<file path="config.mk">
export PLATFORM = ihp-sg13g2
export DESIGN_NAME = bcd_converter_seq_flat
export DESIGN_NICKNAME = d
export VERILOG_FILES = /design/src/rtl/bcd_converter_seq_if.sv /design/src/rtl/bcd_converter_seq.sv /design/src/flat_wrapper.sv
export SDC_FILE = /design/constraint.sdc
export NUM_CORES = 1
export LEC_CHECK = 0
export ABC_AREA = 0
export BUFFER_PORTS_ARGS = -buffer_cell sg13g2_buf_2
export CORE_ASPECT_RATIO = 0.7
export CORE_MARGIN = 22
export CORE_UTILIZATION = 41
export CTS_BUF_LIST = sg13g2_buf_2 sg13g2_buf_4 sg13g2_buf_8
export DETAILED_ROUTE_END_ITERATION = 6
export PLACE_DENSITY_LB_ADDON = 0.15
export SLEW_MARGIN = 20
export SYNTH_ARGS = -nofsm -noshare
export SYNTH_HDL_FRONTEND = slang
export SYNTH_SLANG_ARGS = --single-unit
</file>
<file path="constraint.sdc">
create_clock -name clk -period 0.95 [get_ports clk]
set_input_delay 0.1425 -clock clk [delete_from_list [all_inputs] [get_ports clk]]
set_output_delay 0.1425 -clock clk [all_outputs]
set_load 0.02 [all_outputs]
</file>
<file path="src/rtl/bcd_converter_seq_if.sv">
// Start/done handshake and result bus between a requester and the
// sequential binary-to-BCD converter.
interface bcd_converter_seq_if #(
    parameter int BIN_WIDTH = 8,
    parameter int DIGITS    = 3
);
    logic                           start;
    logic [BIN_WIDTH-1:0]           binary;
    logic                           busy;
    logic                           done;
    logic [4*DIGITS-1:0]            bcd;
    logic                           overflow;
    logic [$clog2(DIGITS+1)-1:0]    sig_digits;

    modport master (
        output start, binary,
        input  busy, done, bcd, overflow, sig_digits
    );

    modport slave (
        input  start, binary,
        output busy, done, bcd, overflow, sig_digits
    );
endinterface

</file>
<file path="src/rtl/bcd_converter_seq.sv">
// Sequential binary-to-BCD converter (shift-and-add-3). One bit of the
// binary value is consumed per clock; results are registered on done.
//
//   state | meaning
//   ------+-----------------------------------------------------------
//   IDLE  | waiting for start; results hold their last values
//   SHIFT | one correct-and-shift step per cycle, BIN_WIDTH steps total
module bcd_converter_seq #(
    parameter int BIN_WIDTH = 8,
    parameter int DIGITS    = 3
) (
    input  logic            clk,
    input  logic            rst_n,
    bcd_converter_seq_if.slave bus
);
    localparam int BW = 4 * DIGITS;
    localparam int CW = $clog2(BIN_WIDTH + 1);
    localparam int SW = $clog2(DIGITS + 1);

    typedef enum logic {IDLE, SHIFT} state_t;

    state_t               state;
    logic [BIN_WIDTH-1:0] shreg;
    logic [BW-1:0]        work;
    logic                 ovf_acc;
    logic [CW-1:0]        cnt;

    logic                 busy_r;
    logic                 done_r;
    logic [BW-1:0]        bcd_r;
    logic                 ovf_r;
    logic [SW-1:0]        sig_r;

    logic [BW-1:0]           corrected;
    logic [BW+BIN_WIDTH-1:0] shifted;
    logic [BW-1:0]           work_next;
    logic [BIN_WIDTH-1:0]    shreg_next;
    logic                    ovf_next;
    logic [SW-1:0]           sig_next;

    // Add-3 correction on every digit in parallel, then shift the whole
    // {digits, remainder} field left by one. A 1 leaving the top digit
    // means the value needs more than DIGITS digits.
    always_comb begin
        corrected = work;
        for (int i = 0; i < DIGITS; i++) begin
            if (work[4*i +: 4] >= 4'd5) begin
                corrected[4*i +: 4] = work[4*i +: 4] + 4'd3;
            end
        end
        shifted    = {corrected, shreg} << 1;
        work_next  = shifted[BW+BIN_WIDTH-1 -: BW];
        shreg_next = shifted[BIN_WIDTH-1:0];
        ovf_next   = ovf_acc | corrected[BW-1];
    end

    // Significant-digit count from the truncated digits; zero still shows one digit.
    always_comb begin
        sig_next = SW'(1);
        for (int i = 0; i < DIGITS; i++) begin
            if (work_next[4*i +: 4] != 4'd0) begin
                sig_next = SW'(i + 1);
            end
        end
    end

    // Control FSM with registered handshake and result outputs.
    always_ff @(posedge clk) begin
        if (!rst_n) begin
            state   <= IDLE;
            shreg   <= '0;
            work    <= '0;
            ovf_acc <= 1'b0;
            cnt     <= '0;
            busy_r  <= 1'b0;
            done_r  <= 1'b0;
            bcd_r   <= '0;
            ovf_r   <= 1'b0;
            sig_r   <= SW'(1);
        end else begin
            done_r <= 1'b0;
            case (state)
                IDLE: begin
                    if (bus.start) begin
                        shreg   <= bus.binary;
                        work    <= '0;
                        ovf_acc <= 1'b0;
                        cnt     <= '0;
                        busy_r  <= 1'b1;
                        state   <= SHIFT;
                    end
                end
                SHIFT: begin
                    shreg   <= shreg_next;
                    work    <= work_next;
                    ovf_acc <= ovf_next;
                    cnt     <= cnt + CW'(1);
                    if (cnt == CW'(BIN_WIDTH - 1)) begin
                        bcd_r  <= work_next;
                        ovf_r  <= ovf_next;
                        sig_r  <= sig_next;
                        done_r <= 1'b1;
                        busy_r <= 1'b0;
                        state  <= IDLE;
                    end
                end
                default: state <= IDLE;
            endcase
        end
    end

    assign bus.busy       = busy_r;
    assign bus.done       = done_r;
    assign bus.bcd        = bcd_r;
    assign bus.overflow   = ovf_r;
    assign bus.sig_digits = sig_r;
endmodule

</file>
<file path="src/flat_wrapper.sv">
// flat-port wrapper written by rule: the top's interface ports become plain ports
module bcd_converter_seq_flat 
#(
    parameter int BIN_WIDTH = 8,
    parameter int DIGITS    = 3
)
  (clk, rst_n, bus_start, bus_binary, bus_busy, bus_done, bus_bcd, bus_overflow, bus_sig_digits);
  bcd_converter_seq_if #(.BIN_WIDTH(BIN_WIDTH), .DIGITS(DIGITS)) bus_i ();
  input  logic clk;
  input  logic rst_n;
  input wire logic [$bits(bus_i.start)-1:0] bus_start;
  input wire logic [$bits(bus_i.binary)-1:0] bus_binary;
  output wire logic [$bits(bus_i.busy)-1:0] bus_busy;
  output wire logic [$bits(bus_i.done)-1:0] bus_done;
  output wire logic [$bits(bus_i.bcd)-1:0] bus_bcd;
  output wire logic [$bits(bus_i.overflow)-1:0] bus_overflow;
  output wire logic [$bits(bus_i.sig_digits)-1:0] bus_sig_digits;
  assign bus_i.start = bus_start;
  assign bus_i.binary = bus_binary;
  assign bus_busy = bus_i.busy;
  assign bus_done = bus_i.done;
  assign bus_bcd = bus_i.bcd;
  assign bus_overflow = bus_i.overflow;
  assign bus_sig_digits = bus_i.sig_digits;
  bcd_converter_seq #(.BIN_WIDTH(BIN_WIDTH), .DIGITS(DIGITS)) u_core (.clk(clk), .rst_n(rst_n), .bus(bus_i));
endmodule
</file>
==> report_table.html, run 1 <==
<table>
<tr><th>Metric</th><th>Value</th></tr>
<tr><th colspan="2">Global route</th></tr>
<tr><td>GR Layer Usage Metal3</td><td>7.95%</td></tr>
<tr><td>Peak-usage layer in the global routing report</td><td>Metal2</td></tr>
<tr><td>Number of global-route vias before repair</td><td>1,958</td></tr>
<tr><td>Largest net degree at the start of global routing</td><td>9</td></tr>
<tr><td>GR Layer Usage Metal2</td><td>12.5%</td></tr>
<tr><td>Metal4 GRT Util</td><td>0%</td></tr>
<tr><td>Grt total ovfl</td><td>0</td></tr>
<tr><td>First-pass GRT wire length</td><td>11,500 um</td></tr>
<tr><td>All-Layer GR Usage</td><td>4.98%</td></tr>
<tr><td>Initial antenna violation count</td><td>0</td></tr>
<tr><th colspan="2">Clocking</th></tr>
<tr><td>Clock insertion delay at the later pin of the skew report</td><td>230 ps</td></tr>
<tr><td>Count of H-tree levels built during CTS</td><td>3</td></tr>
<tr><td>Clock tree from TritonCTS</td><td>built</td></tr>
<tr><td>CTS clk-pin slew, worst paths</td><td>40 ps</td></tr>
<tr><td>CTS Sinks</td><td>43</td></tr>
<tr><td>Maximum number of buffers from clock root to sink</td><td>2</td></tr>
<tr><td>Number of buffers inserted during clock tree synthesis</td><td>9</td></tr>
<tr><td>Clock Root Buffer</td><td>buf_4</td></tr>
<tr><th colspan="2">Synthesis</th></tr>
<tr><td>Share of the synthesized area in the top cell type</td><td>52.3%</td></tr>
<tr><td>Post-Syn Area</td><td>4030 um2</td></tr>
<tr><td>Sequential cell area fraction in the yosys report</td><td>52.3%</td></tr>
<tr><td>Average instance area after synthesis</td><td>16.0 um2</td></tr>
<tr><td>Synthesized instance count</td><td>251</td></tr>
<tr><td>Number of distinct library cells after synthesis</td><td>27</td></tr>
<tr><td>Top cell types by occurrence after synthesis</td><td>a21oi_1, dfrbpq_1, nor2_1</td></tr>
<tr><td>Synth area leader</td><td>dfrbpq_1</td></tr>
<tr><td>Warnings, synthesis</td><td>1</td></tr>
<tr><td>Flip-flop and latch count after synthesis</td><td>43</td></tr>
<tr><td>Main synth FF type</td><td>dfrbpq_1</td></tr>
<tr><td>Synth top area cells</td><td>dfrbpq_1, a21oi_1, nor2_1, nor3_1, nand2_1</td></tr>
<tr><th colspan="2">STA</th></tr>
<tr><td>Final critical-path required period</td><td>967 ps</td></tr>
<tr><td>Unrepaired setup endpoints after global routing</td><td>yes</td></tr>
<tr><td>Smallest setup slack after layout</td><td>-16.5 ps</td></tr>
<tr><td>Max-slew headroom</td><td>92.4%</td></tr>
<tr><td>Peak Freq</td><td>1.03 GHz</td></tr>
<tr><td>Setup-violating endpoint count in the final report</td><td>2</td></tr>
<tr><td>Setup TNS</td><td>-18.7 ps</td></tr>
<tr><td>Clock skew</td><td>4.30 ps</td></tr>
<tr><td>Pins Over Slew Limit</td><td>0</td></tr>
<tr><td>Post-route fraction of the period consumed by the critical path</td><td>102%</td></tr>
<tr><td>Number of endpoints with negative hold slack in the final report</td><td>0</td></tr>
<tr><td>Max-fanout violation count</td><td>0</td></tr>
<tr><td>Transition at the pin with the smallest max-transition slack</td><td>191 ps</td></tr>
<tr><th colspan="2">Hold path</th></tr>
<tr><td>Worst hold path stage count</td><td>3</td></tr>
<tr><td>Worst min-delay path class</td><td>in -&gt; reg</td></tr>
<tr><th colspan="2">Layout</th></tr>
<tr><td>Fraction of final layout cells with drive strength greater than 1</td><td>18.5%</td></tr>
<tr><td>Area Overhead vs Synth</td><td>24.8%</td></tr>
<tr><td>Diode insertion count for antenna repair</td><td>0</td></tr>
<tr><td>Number of nets in the layout</td><td>376</td></tr>
<tr><td>Final std cells w/o fill</td><td>368</td></tr>
<tr><td>Final core utilization</td><td>53.6%</td></tr>
<tr><th colspan="2">Floorplanning</th></tr>
<tr><td>Starting utilization of the core area</td><td>43.0%</td></tr>
<tr><td>Number of tap cells inserted</td><td>0</td></tr>
<tr><td>Die Wd</td><td>162 um</td></tr>
<tr><td>Area enclosed by the die boundary</td><td>20,600 um2</td></tr>
<tr><td>Row count</td><td>21</td></tr>
<tr><td>I/O pin cnt</td><td>28</td></tr>
<tr><td>Die Ht</td><td>127 um</td></tr>
<tr><td>Standard cell core area</td><td>9370 um2</td></tr>
<tr><th colspan="2">Outcome</th></tr>
<tr><td>Status</td><td>finished with violations</td></tr>
<tr><td>Failing checks</td><td>setup timing</td></tr>
<tr><th colspan="2">Power</th></tr>
<tr><td>Int Power</td><td>2.90 mW</td></tr>
<tr><td>Part of the power in the clock network</td><td>22.7%</td></tr>
<tr><td>Max IR drop VDD</td><td>10.7 mV</td></tr>
<tr><td>Total power per unit cell area</td><td>683 nW/um2</td></tr>
<tr><td>Reg power frac</td><td>72.3%</td></tr>
<tr><td>Static leakage</td><td>287 nW</td></tr>
<tr><td>Switching component of the power</td><td>0.532 mW</td></tr>
<tr><td>Switching share of power</td><td>15.5%</td></tr>
<tr><td>Combinational share of power</td><td>5.1%</td></tr>
<tr><th colspan="2">Drt</th></tr>
<tr><td>Residual DRC</td><td>0</td></tr>
<tr><td>Antenna Violating Nets Remaining</td><td>0</td></tr>
<tr><td>First DRT Iteration DRCs</td><td>112</td></tr>
<tr><td>Metal4 WL post-DR</td><td>72 um</td></tr>
<tr><td>Metal3 Wirelength</td><td>3140 um</td></tr>
<tr><td>Detailed-routing iteration count for the pre-antenna-repair pass</td><td>4</td></tr>
<tr><td>Drt via density</td><td>5.16</td></tr>
<tr><td>Metal2 Wirelength</td><td>3920 um</td></tr>
<tr><td>Aggregate routed wire length</td><td>7120 um</td></tr>
<tr><td>Routed len/inst</td><td>19.4 um</td></tr>
<tr><td>Via count</td><td>1,898</td></tr>
<tr><th colspan="2">Setup path</th></tr>
<tr><td>Worst-path cell with the longest stage delay</td><td>dfrbpq_1</td></tr>
<tr><td>Max Fanout on Critical Path</td><td>6</td></tr>
<tr><td>CP peak stage delay</td><td>190 ps</td></tr>
<tr><td>Worst Setup Path Type</td><td>reg -&gt; reg</td></tr>
<tr><td>Series of cell instances along the critical path</td><td>nand3_1 &gt; nor3_2 &gt; buf_2 &gt; buf_8 &gt; nor2_2 &gt; a21oi_2 &gt; and2_1</td></tr>
<tr><td>Data arrival time of the critical path</td><td>1080 ps</td></tr>
<tr><td>Worst Reg2Reg Path Length in Cells</td><td>7</td></tr>
<tr><td>Critical Path Start Type</td><td>flip-flop</td></tr>
<tr><td>Critical Path Sink Type</td><td>flip-flop</td></tr>
<tr><td>Worst path required time</td><td>1070 ps</td></tr>
<tr><th colspan="2">Place</th></tr>
<tr><td>Quantity of I/O buffers inserted on ports</td><td>27</td></tr>
<tr><td>Cells after DPL</td><td>347</td></tr>
<tr><td>Detailed Place HPWL</td><td>5440 um</td></tr>
<tr><td>GPL Wtd Cong</td><td>0.482</td></tr>
<tr><th colspan="2">Run</th></tr>
<tr><td>Max-cap violations</td><td>0</td></tr>
</table>
cell families (layout without fill, tap and decap cells):
logic type	after synthesis	count (layout)	synth area share, %
mux	8	8	3.60
flops	43	43	52.3
other cells	1	43	0.180
xor+xnor	3	3	1.08
compound gates	67	67	15.8
buf+inv	29	104	5.99
simple gates	100	100	21.0
area by class of cell:
cell class | count | area (um2)
inverter | 14 | 78.0
sequential | 43 | 2110
timing repair buffer | 76 | 682
clock inverter | 5 | 27.2
clock buffer | 9 | 131
fill | 562 | 4350
multi-input combinational | 178 | 1690
tie | 43 | 312
worst max-delay path, delay by kind of cell, from the launching register on:
family | cells | cell delay, ps
AND/OR/NAND/NOR | 4 | 370
buffers and inverters | 2 | 240
flip-flops | 1 | 190
AO/OA/AOI/OAI | 1 | 50
layer usage:
metal | part of all wire (%) | up-vias
Metal4 | 1.0 | 0
Metal1 | - | 1065
Metal5 | 0 | -
Metal2 | 55 | 813
Metal3 | 44 | 20
through the flow:
step	setup slack, ps	total power [mW]	cell area [um2]	hold WS [ps]
6_report	-16.5	3.43	5030	98.4
5_1_grt	-89.4	3.55	5030	71.1
4_1_cts	-31.3	3.46	4990	80.5
3_5_place_dp	-44.7	2.68	4780	282
3_3_place_gp	-4.69	2.68	4780	280
2_1_floorplan	0.454	2.62	4330	262
repair_timing:
item,in CTS,in global routing
hold buffers,0,0
setup endpoints to repair,7,25
pin swaps,3,5
setup buffers,6,3
resized for setup,3,11
state kept, by name (all words and copies together) (netlist names):
| signal | count |
|---|---|
| u_core.bus.sig_digits | 2 |
| u_core.work | 12 |
| u_core.bus.overflow | 1 |
| u_core.bus.busy | 1 |
| u_core.state | 1 |
| u_core.bus.done | 1 |
| u_core.bus.bcd | 12 |
| u_core.shreg | 8 |
| u_core.cnt | 4 |
| u_core.ovf_acc | 1 |
path summary, 6_finish.rpt:
path	to	start	slack [ps]
min	u_core.shreg[0]	bus_binary[0]	100
min reg2reg	u_core.bus.busy	u_core.bus.busy	290
max reg2reg	u_core.bus.bcd[11]	u_core.cnt[0]	-20
max	u_core.bus.bcd[11]	u_core.cnt[0]	-20
power groups by stage:
stage | sequential (mW) | combinational [mW] | clock (mW)
2_1_floorplan | 2.51 | 0.102 | 0
3_3_place_gp | 2.51 | 0.166 | 0
5_1_grt | 2.48 | 0.196 | 0.873
3_5_place_dp | 2.51 | 0.167 | 0
6_report | 2.48 | 0.173 | 0.778
4_1_cts | 2.48 | 0.169 | 0.809
layout by cell type (no fill, tap or decap), types with 8 or more instances in the layout:
| cell | n |
|---|---|
| nand2_1 | 21 |
| mux2_1 | 8 |
| buf_1 | 31 |
| nor3_1 | 19 |
| o21ai_1 | 17 |
| buf_4 | 10 |
| dfrbpq_1 | 42 |
| buf_2 | 41 |
| a21oi_1 | 41 |
| inv_1 | 18 |
| nor2_1 | 31 |
| tiehi | 43 |
(Power assumes the default switching activity.)
==> run 2, diff against run 1 <==
--- a/config.mk
+++ b/config.mk
@@ -12,7 +12,8 @@
 export CORE_UTILIZATION = 41
 export CTS_BUF_LIST = sg13g2_buf_2 sg13g2_buf_4 sg13g2_buf_8
 export DETAILED_ROUTE_END_ITERATION = 6
-export PLACE_DENSITY_LB_ADDON = 0.15
+export PLACE_DENSITY = 0.73
+export REMOVE_ABC_BUFFERS = 1
 export SLEW_MARGIN = 20
 export SYNTH_ARGS = -nofsm -noshare
 export SYNTH_HDL_FRONTEND = slang
==> run 2 against run 1 <==
  * The flow still finishes with violations (setup timing)
  * Final cell count is 3.0% lower
  * Critical endpoint is now u_core.bus.bcd[3]
  * Sequential share of layout area is 0.24 points higher
  * Setup slack better by 9.1 ps
  * Global-route usage is 0.19 points lower
  * Non-clock buffer count is 11 lower
==> report_table.html, run 2 (synthesis gave the netlist of run 1 again) <==
<table>
<tr><th>Metric</th><th>Value</th></tr>
<tr><th colspan="2">Place</th></tr>
<tr><td>Detailed Place HPWL</td><td>5200 um</td></tr>
<tr><td>Worst-case setup slack after placement</td><td>8.35 ps</td></tr>
<tr><td>GPL Wtd Cong</td><td>0.497</td></tr>
<tr><td>Cells after DPL</td><td>341</td></tr>
<tr><td>Quantity of I/O buffers inserted on ports</td><td>27</td></tr>
<tr><th colspan="2">Setup path</th></tr>
<tr><td>Critical Path Start Type</td><td>flip-flop</td></tr>
<tr><td>Max Fanout on Critical Path</td><td>6</td></tr>
<tr><td>Critical Path Sink Type</td><td>flip-flop</td></tr>
<tr><td>Series of cell instances along the critical path</td><td>nand3_1 &gt; nor3_2 &gt; buf_2 &gt; buf_8 &gt; nor2_2 &gt; a21oi_2 &gt; and2_1</td></tr>
<tr><td>Worst Reg2Reg Path Length in Cells</td><td>7</td></tr>
<tr><td>Worst Setup Path Type</td><td>reg -&gt; reg</td></tr>
<tr><td>Worst-path cell with the longest stage delay</td><td>dfrbpq_2</td></tr>
<tr><td>Register-to-register path setup slack</td><td>-7 ps</td></tr>
<tr><td>CP peak stage delay</td><td>190 ps</td></tr>
<tr><td>Worst path required time</td><td>1070 ps</td></tr>
<tr><td>Data arrival time of the critical path</td><td>1080 ps</td></tr>
<tr><th colspan="2">Clocking</th></tr>
<tr><td>Clock Root Buffer</td><td>buf_4</td></tr>
<tr><td>Clock insertion delay at the later pin of the skew report</td><td>240 ps</td></tr>
<tr><td>Number of buffers inserted during clock tree synthesis</td><td>9</td></tr>
<tr><td>CTS Sinks</td><td>43</td></tr>
<tr><td>Maximum number of buffers from clock root to sink</td><td>2</td></tr>
<tr><td>Count of H-tree levels built during CTS</td><td>3</td></tr>
<tr><td>CTS clk-pin slew, worst paths</td><td>50 ps</td></tr>
<tr><td>Clock tree from TritonCTS</td><td>built</td></tr>
<tr><th colspan="2">Hold path</th></tr>
<tr><td>Worst min-delay path class</td><td>in -&gt; reg</td></tr>
<tr><td>Worst hold path stage count</td><td>3</td></tr>
<tr><th colspan="2">Power</th></tr>
<tr><td>Reg power frac</td><td>72.3%</td></tr>
<tr><td>Switching component of the power</td><td>0.535 mW</td></tr>
<tr><td>Part of the power in the clock network</td><td>22.8%</td></tr>
<tr><td>Power Total</td><td>3.43 mW</td></tr>
<tr><td>Switching share of power</td><td>15.6%</td></tr>
<tr><td>Combinational share of power</td><td>4.9%</td></tr>
<tr><td>Total power per unit cell area</td><td>686 nW/um2</td></tr>
<tr><td>Static leakage</td><td>292 nW</td></tr>
<tr><td>Max IR drop VDD</td><td>7.34 mV</td></tr>
<tr><td>Int Power</td><td>2.90 mW</td></tr>
<tr><th colspan="2">Layout</th></tr>
<tr><td>Number of fill cells</td><td>561</td></tr>
<tr><td>Area Overhead vs Synth</td><td>24.3%</td></tr>
<tr><td>Most common library cell in the layout ignoring fill and taps</td><td>tiehi</td></tr>
<tr><td>Final core utilization</td><td>53.4%</td></tr>
<tr><td>Diode insertion count for antenna repair</td><td>0</td></tr>
<tr><td>Number of nets in the layout</td><td>365</td></tr>
<tr><td>Leading cell types in the layout, fill and taps excluded</td><td>tiehi, a21oi_1, dfrbpq_1</td></tr>
<tr><td>Fraction of final layout cells with drive strength greater than 1</td><td>19.3%</td></tr>
<tr><td>Final std cells w/o fill</td><td>357</td></tr>
<tr><th colspan="2">Drt</th></tr>
<tr><td>First DRT Iteration DRCs</td><td>69</td></tr>
<tr><td>Aggregate routed wire length</td><td>6870 um</td></tr>
<tr><td>Drt via density</td><td>5.17</td></tr>
<tr><td>Routed len/inst</td><td>19.2 um</td></tr>
<tr><td>Residual DRC</td><td>0</td></tr>
<tr><td>Antenna Violating Nets Remaining</td><td>0</td></tr>
<tr><td>Detailed-routing iteration count for the pre-antenna-repair pass</td><td>4</td></tr>
<tr><td>Via count</td><td>1,845</td></tr>
<tr><th colspan="2">Floorplanning</th></tr>
<tr><td>Starting utilization of the core area</td><td>43.0%</td></tr>
<tr><td>Number of tap cells inserted</td><td>0</td></tr>
<tr><td>Standard cell core area</td><td>9370 um2</td></tr>
<tr><td>Die Wd</td><td>162 um</td></tr>
<tr><td>Area enclosed by the die boundary</td><td>20,600 um2</td></tr>
<tr><td>Row count</td><td>21</td></tr>
<tr><td>Die Ht</td><td>127 um</td></tr>
<tr><td>I/O pin cnt</td><td>28</td></tr>
<tr><th colspan="2">Global route</th></tr>
<tr><td>Number of global-route vias before repair</td><td>1,949</td></tr>
<tr><td>Largest net degree at the start of global routing</td><td>9</td></tr>
<tr><td>Grt total ovfl</td><td>0</td></tr>
<tr><td>All-Layer GR Usage</td><td>4.79%</td></tr>
<tr><td>Initial antenna violation count</td><td>0</td></tr>
<tr><td>First-pass GRT wire length</td><td>11,100 um</td></tr>
<tr><th colspan="2">STA</th></tr>
<tr><td>Transition at the pin with the smallest max-transition slack</td><td>207 ps</td></tr>
<tr><td>Number of endpoints with negative hold slack in the final report</td><td>0</td></tr>
<tr><td>Setup-violating endpoint count in the final report</td><td>2</td></tr>
<tr><td>Smallest setup slack after layout</td><td>-7.41 ps</td></tr>
<tr><td>Clock skew</td><td>6.76 ps</td></tr>
<tr><td>WHS</td><td>93.4 ps</td></tr>
<tr><td>Post-route fraction of the period consumed by the critical path</td><td>101%</td></tr>
<tr><td>Max-fanout violation count</td><td>0</td></tr>
<tr><td>Final critical-path required period</td><td>957 ps</td></tr>
<tr><td>Unrepaired setup endpoints after global routing</td><td>yes</td></tr>
<tr><td>Pins Over Slew Limit</td><td>0</td></tr>
<tr><td>Max-slew headroom</td><td>91.8%</td></tr>
<tr><td>Peak Freq</td><td>1.04 GHz</td></tr>
<tr><th colspan="2">Outcome</th></tr>
<tr><td>Status</td><td>finished with violations</td></tr>
<tr><td>Failing checks</td><td>setup timing</td></tr>
<tr><th colspan="2">Run</th></tr>
<tr><td>Max-cap violations</td><td>0</td></tr>
</table>
run 2: power by group through the flow:
stage,logic [mW],registers [mW],clock network (mW)
final,0.167,2.48,0.784
after global routing,0.189,2.48,0.890
after CTS,0.163,2.48,0.815
after detailed placement,0.162,2.51,0
after global placement,0.160,2.51,0
after floorplan,0.0770,2.52,0
run 2: repair_timing:
| action | CTS | global route |
|---|---|---|
| hold buffers | 0 | 0 |
| pin swaps | 0 | 4 |
| gates resized for setup | 1 | 22 |
| endpoints found under the setup margin | 3 | 19 |
| setup buffers | 0 | 2 |
run 2: final cells by class:
class | instances | area (um2) | share of cell area (%)
clock buffers | 9 | 131 | 2.61
clock inverters | 5 | 27.2 | 0.544
inverters | 14 | 78.0 | 1.56
multi-input cells | 178 | 1700 | 34.0
flip-flops and latches | 43 | 2110 | 42.2
tie cells | 43 | 312 | 6.23
repair buffers | 65 | 644 | 12.9
run 2: worst paths after layout:
path	startpoint	to
min	bus_binary[0]	u_core.shreg[0]
max	u_core.cnt[0]	u_core.bus.bcd[3]
max reg2reg	u_core.cnt[0]	u_core.bus.bcd[3]
min reg2reg	u_core.bus.busy	u_core.bus.busy
run 2: layer usage:
| layer | global-route usage [%] | vias up | part of all wire [%] | wire length (um) |
|---|---|---|---|---|
| Metal5 | 0 | - | 0 | 0 |
| Metal4 | 0 | 0 | 1.0 | 70 |
| Metal3 | 8.73 | 12 | 49 | 3350 |
| Metal2 | 10.6 | 789 | 50 | 3450 |
| Metal1 | - | 1044 | - | - |
run 2: stage by stage:
| step | area, um2 | setup TNS, ps |
|---|---|---|
| 2_1_floorplan | 4170 | -13750 |
| 3_3_place_gp | 4720 | 0 |
| 3_5_place_dp | 4720 | 0 |
| 4_1_cts | 4880 | -8.73 |
| 5_1_grt | 5010 | -508 |
| 6_report | 5010 | -14.7 |
run 2: worst max-delay path, delay by kind of cell, from the launching register on:
| kind | cells | cell delay [ps] |
|---|---|---|
| compound gates | 1 | 50 |
| buf+inv | 2 | 230 |
| flops | 1 | 190 |
| simple gates | 4 | 390 |
==> run 3, diff against run 2 <==
--- a/config.mk
+++ b/config.mk
@@ -5,15 +5,16 @@
 export SDC_FILE = /design/constraint.sdc
 export NUM_CORES = 1
 export LEC_CHECK = 0
-export ABC_AREA = 0
+export ABC_AREA = 1
 export BUFFER_PORTS_ARGS = -buffer_cell sg13g2_buf_2
 export CORE_ASPECT_RATIO = 0.7
 export CORE_MARGIN = 22
 export CORE_UTILIZATION = 41
 export CTS_BUF_LIST = sg13g2_buf_2 sg13g2_buf_4 sg13g2_buf_8
 export DETAILED_ROUTE_END_ITERATION = 6
-export PLACE_DENSITY = 0.73
+export PLACE_DENSITY = 0.74
 export REMOVE_ABC_BUFFERS = 1
+export SKIP_LAST_GASP = 1
 export SLEW_MARGIN = 20
 export SYNTH_ARGS = -nofsm -noshare
 export SYNTH_HDL_FRONTEND = slang
==> run 3 against run 2 <==
  * The run still ends with setup timing unresolved
  * Sequential power is essentially flat
  * Highest routed layer unchanged
  * Global-route usage grew 0.073 points
  * Routed wire length shrank 1.0%
  * Hold slack lost 7.7 ps
  * Critical path type unchanged
  * Via count shrank 2.8%
  * Sequential share of layout area grew 1.0 points
  * Fmax shrank 2.8%
==> report_table.html, run 3 <==
<table>
<tr><th>Metric</th><th>Value</th></tr>
<tr><th colspan="2">Drt</th></tr>
<tr><td>Metal3 Wirelength</td><td>3140 um</td></tr>
<tr><td>Metal4 WL post-DR</td><td>112 um</td></tr>
<tr><td>Residual DRC</td><td>0</td></tr>
<tr><td>Aggregate routed wire length</td><td>6800 um</td></tr>
<tr><td>Detailed-routing iteration count for the pre-antenna-repair pass</td><td>4</td></tr>
<tr><td>First DRT Iteration DRCs</td><td>73</td></tr>
<tr><td>Antenna Violating Nets Remaining</td><td>0</td></tr>
<tr><td>Via count</td><td>1,793</td></tr>
<tr><td>Routed len/inst</td><td>18.5 um</td></tr>
<tr><td>Metal2 Wirelength</td><td>3550 um</td></tr>
<tr><td>Drt via density</td><td>4.89</td></tr>
<tr><th colspan="2">STA</th></tr>
<tr><td>Number of endpoints with negative hold slack in the final report</td><td>0</td></tr>
<tr><td>Final critical-path required period</td><td>985 ps</td></tr>
<tr><td>Unrepaired setup endpoints after global routing</td><td>yes</td></tr>
<tr><td>Pins Over Slew Limit</td><td>0</td></tr>
<tr><td>Transition at the pin with the smallest max-transition slack</td><td>161 ps</td></tr>
<tr><td>Max-slew headroom</td><td>93.6%</td></tr>
<tr><td>Smallest setup slack after layout</td><td>-34.9 ps</td></tr>
<tr><td>Clock skew</td><td>6.17 ps</td></tr>
<tr><td>Peak Freq</td><td>1.02 GHz</td></tr>
<tr><td>Max-fanout violation count</td><td>0</td></tr>
<tr><td>Post-route fraction of the period consumed by the critical path</td><td>104%</td></tr>
<tr><td>Setup-violating endpoint count in the final report</td><td>2</td></tr>
<tr><th colspan="2">Global route</th></tr>
<tr><td>Number of global-route vias before repair</td><td>1,839</td></tr>
<tr><td>All-Layer GR Usage</td><td>4.86%</td></tr>
<tr><td>Largest net degree at the start of global routing</td><td>9</td></tr>
<tr><td>Initial antenna violation count</td><td>0</td></tr>
<tr><td>First-pass GRT wire length</td><td>10,500 um</td></tr>
<tr><td>Grt total ovfl</td><td>0</td></tr>
<tr><th colspan="2">Layout</th></tr>
<tr><td>Most common library cell in the layout ignoring fill and taps</td><td>nand2_1</td></tr>
<tr><td>Final std cells w/o fill</td><td>367</td></tr>
<tr><td>Leading cell types in the layout, fill and taps excluded</td><td>nand2_1, tiehi, buf_2, dfrbpq_1, buf_1</td></tr>
<tr><td>Area Overhead vs Synth</td><td>31.2%</td></tr>
<tr><td>Number of nets in the layout</td><td>375</td></tr>
<tr><td>Fraction of final layout cells with drive strength greater than 1</td><td>24.3%</td></tr>
<tr><td>Diode insertion count for antenna repair</td><td>0</td></tr>
<tr><th colspan="2">Clocking</th></tr>
<tr><td>Clock insertion delay at the later pin of the skew report</td><td>230 ps</td></tr>
<tr><td>Number of buffers inserted during clock tree synthesis</td><td>9</td></tr>
<tr><td>Maximum number of buffers from clock root to sink</td><td>2</td></tr>
<tr><td>Count of H-tree levels built during CTS</td><td>3</td></tr>
<tr><td>Count of hold buffers inserted by post-cts repair</td><td>0</td></tr>
<tr><td>CTS clk-pin slew, worst paths</td><td>40 ps</td></tr>
<tr><td>Clock tree from TritonCTS</td><td>built</td></tr>
<tr><td>Clock Root Buffer</td><td>buf_4</td></tr>
<tr><td>CTS Sinks</td><td>43</td></tr>
<tr><th colspan="2">Floorplanning</th></tr>
<tr><td>Standard cell core area</td><td>8600 um2</td></tr>
<tr><td>Row count</td><td>20</td></tr>
<tr><td>I/O pin cnt</td><td>28</td></tr>
<tr><td>Die Ht</td><td>124 um</td></tr>
<tr><td>Die Wd</td><td>158 um</td></tr>
<tr><td>Number of tap cells inserted</td><td>0</td></tr>
<tr><td>Area enclosed by the die boundary</td><td>19,600 um2</td></tr>
<tr><td>Starting utilization of the core area</td><td>43.5%</td></tr>
<tr><th colspan="2">Power</th></tr>
<tr><td>Total power per unit cell area</td><td>692 nW/um2</td></tr>
<tr><td>Max IR drop VDD</td><td>5.98 mV</td></tr>
<tr><td>Static leakage</td><td>249 nW</td></tr>
<tr><td>Power Total</td><td>3.40 mW</td></tr>
<tr><th colspan="2">Setup path</th></tr>
<tr><td>CP peak stage delay</td><td>220 ps</td></tr>
<tr><td>Critical Path Sink Type</td><td>flip-flop</td></tr>
<tr><td>Critical Path Start Type</td><td>flip-flop</td></tr>
<tr><td>Max Fanout on Critical Path</td><td>4</td></tr>
<tr><td>Data arrival time of the critical path</td><td>1090 ps</td></tr>
<tr><td>Worst path required time</td><td>1060 ps</td></tr>
<tr><td>Worst-path cell with the longest stage delay</td><td>dfrbpq_2</td></tr>
<tr><td>Worst Setup Path Type</td><td>reg -&gt; reg</td></tr>
<tr><td>Series of cell instances along the critical path</td><td>nor2_2 &gt; nor2b_2 &gt; buf_1 &gt; nor2_1 &gt; nor2_1 &gt; nor2_2 &gt; buf_2 &gt; nor2_2 &gt; a21oi_2 &gt; nor2_1</td></tr>
<tr><th colspan="2">Place</th></tr>
<tr><td>Quantity of I/O buffers inserted on ports</td><td>27</td></tr>
<tr><td>GPL Wtd Cong</td><td>0.498</td></tr>
<tr><td>Cells after DPL</td><td>337</td></tr>
<tr><td>Worst-case setup slack after placement</td><td>-56.4 ps</td></tr>
<tr><td>Detailed Place HPWL</td><td>4980 um</td></tr>
<tr><th colspan="2">Synthesis</th></tr>
<tr><td>Synthesized instance count</td><td>245</td></tr>
<tr><td>Most common cell in the synthesized netlist</td><td>nand2_1</td></tr>
<tr><td>Number of distinct library cells after synthesis</td><td>20</td></tr>
<tr><td>Main synth FF type</td><td>dfrbpq_1</td></tr>
<tr><td>Top cell types by occurrence after synthesis</td><td>nand2_1, dfrbpq_1, nor2_1</td></tr>
<tr><td>Warnings, synthesis</td><td>1</td></tr>
<tr><td>Synth top area cells</td><td>dfrbpq_1, nand2_1, nor2_1, a21oi_1, o21ai_1</td></tr>
<tr><td>Sequential cell area fraction in the yosys report</td><td>56.3%</td></tr>
<tr><td>Synth area leader</td><td>dfrbpq_1</td></tr>
<tr><td>Average instance area after synthesis</td><td>15.3 um2</td></tr>
<tr><td>Share of the synthesized area in the top cell type</td><td>56.3%</td></tr>
<tr><td>Post-Syn Area</td><td>3740 um2</td></tr>
<tr><td>Flip-flop and latch count after synthesis</td><td>43</td></tr>
<tr><th colspan="2">Hold path</th></tr>
<tr><td>Worst min-delay path class</td><td>in -&gt; reg</td></tr>
<tr><th colspan="2">Outcome</th></tr>
<tr><td>Failing checks</td><td>setup timing</td></tr>
<tr><td>Status</td><td>finished with violations</td></tr>
<tr><th colspan="2">Run</th></tr>
<tr><td>Max-cap violations</td><td>0</td></tr>
</table>
## run 3: cell count changes after synthesis, moves of 4 or more
cell / change
nor2_2: +4
nor3_1: -17
and2_1: -4
mux2_1: -8
inv_1: +11
a21oi_1: -23
nand2_1: +40
a22oi_1: +11
## run 3: kinds of logic after synthesis
family,Yosys count,share of synthesized area [%]
simple gates,109,22.5
buf+inv,35,5.91
other cells,1,0.194
compound gates,52,13.2
xor+xnor,5,1.94
flops,43,56.3
## run 3: layout make-up
cell class	count	area [um2]
inverter	28	165
clock buffer	9	131
tie	43	312
multi-input combinational	166	1480
fill	501	3690
sequential	43	2120
clock inverter	5	27.2
timing repair buffer	73	675
## run 3: where the power goes
| part | internal [mW] | switching, mW |
|---|---|---|
| registers | 2.47 | 0.0112 |
| logic | 0.0533 | 0.0917 |
| clock network | 0.364 | 0.407 |
| total | 2.89 | 0.510 |
## run 3: final timing paths
kind,depth (start not counted),endpoint,start,slack (ps)
worst max-delay path,10,u_core.work[5],u_core.work[5],-30
worst min-delay path,3,u_core.shreg[6],bus_binary[6],90
worst max register to register,10,u_core.work[5],u_core.work[5],-30
worst min register to register,2,u_core.bus.busy,u_core.bus.busy,290
## run 3: worst max-delay path: cells and delay by family (launching register included)
family / cells / cell delay, ps
compound gates: 1 / 40
simple gates: 7 / 420
flops: 1 / 220
buf+inv: 2 / 180
## run 3: through the flow
stage                     setup TNS (ps)  hold slack, ps  util, %  area (um2)
final                              -65.0            85.7     57.1        4910
after global routing                -626            60.5     57.1        4910
after CTS                          -4.85            70.2     54.6        4700
after detailed placement           -62.6             283     52.2        4490
after global placement             -27.7             280     52.2        4490
after floorplan                    -4790             257        -        3990
## run 3: layer usage
| metal | part of all wire (%) | global-route usage (%) | up-vias |
|---|---|---|---|
| Metal3 | 46 | 9.00 | 27 |
| Metal5 | 0 | 0 | - |
| Metal2 | 52 | 10.5 | 752 |
| Metal1 | - | - | 1014 |
| Metal4 | 1.6 | 0 | 0 |
## run 3: what timing repair did
item | 4_1_cts | 5_1_grt
resized for setup | 7 | 30
gates cloned | 0 | 0
setup endpoints to repair | 6 | 30
hold endpoints to repair | 0 | 0
pin swaps | 2 | 14
setup buffers | 2 | 14
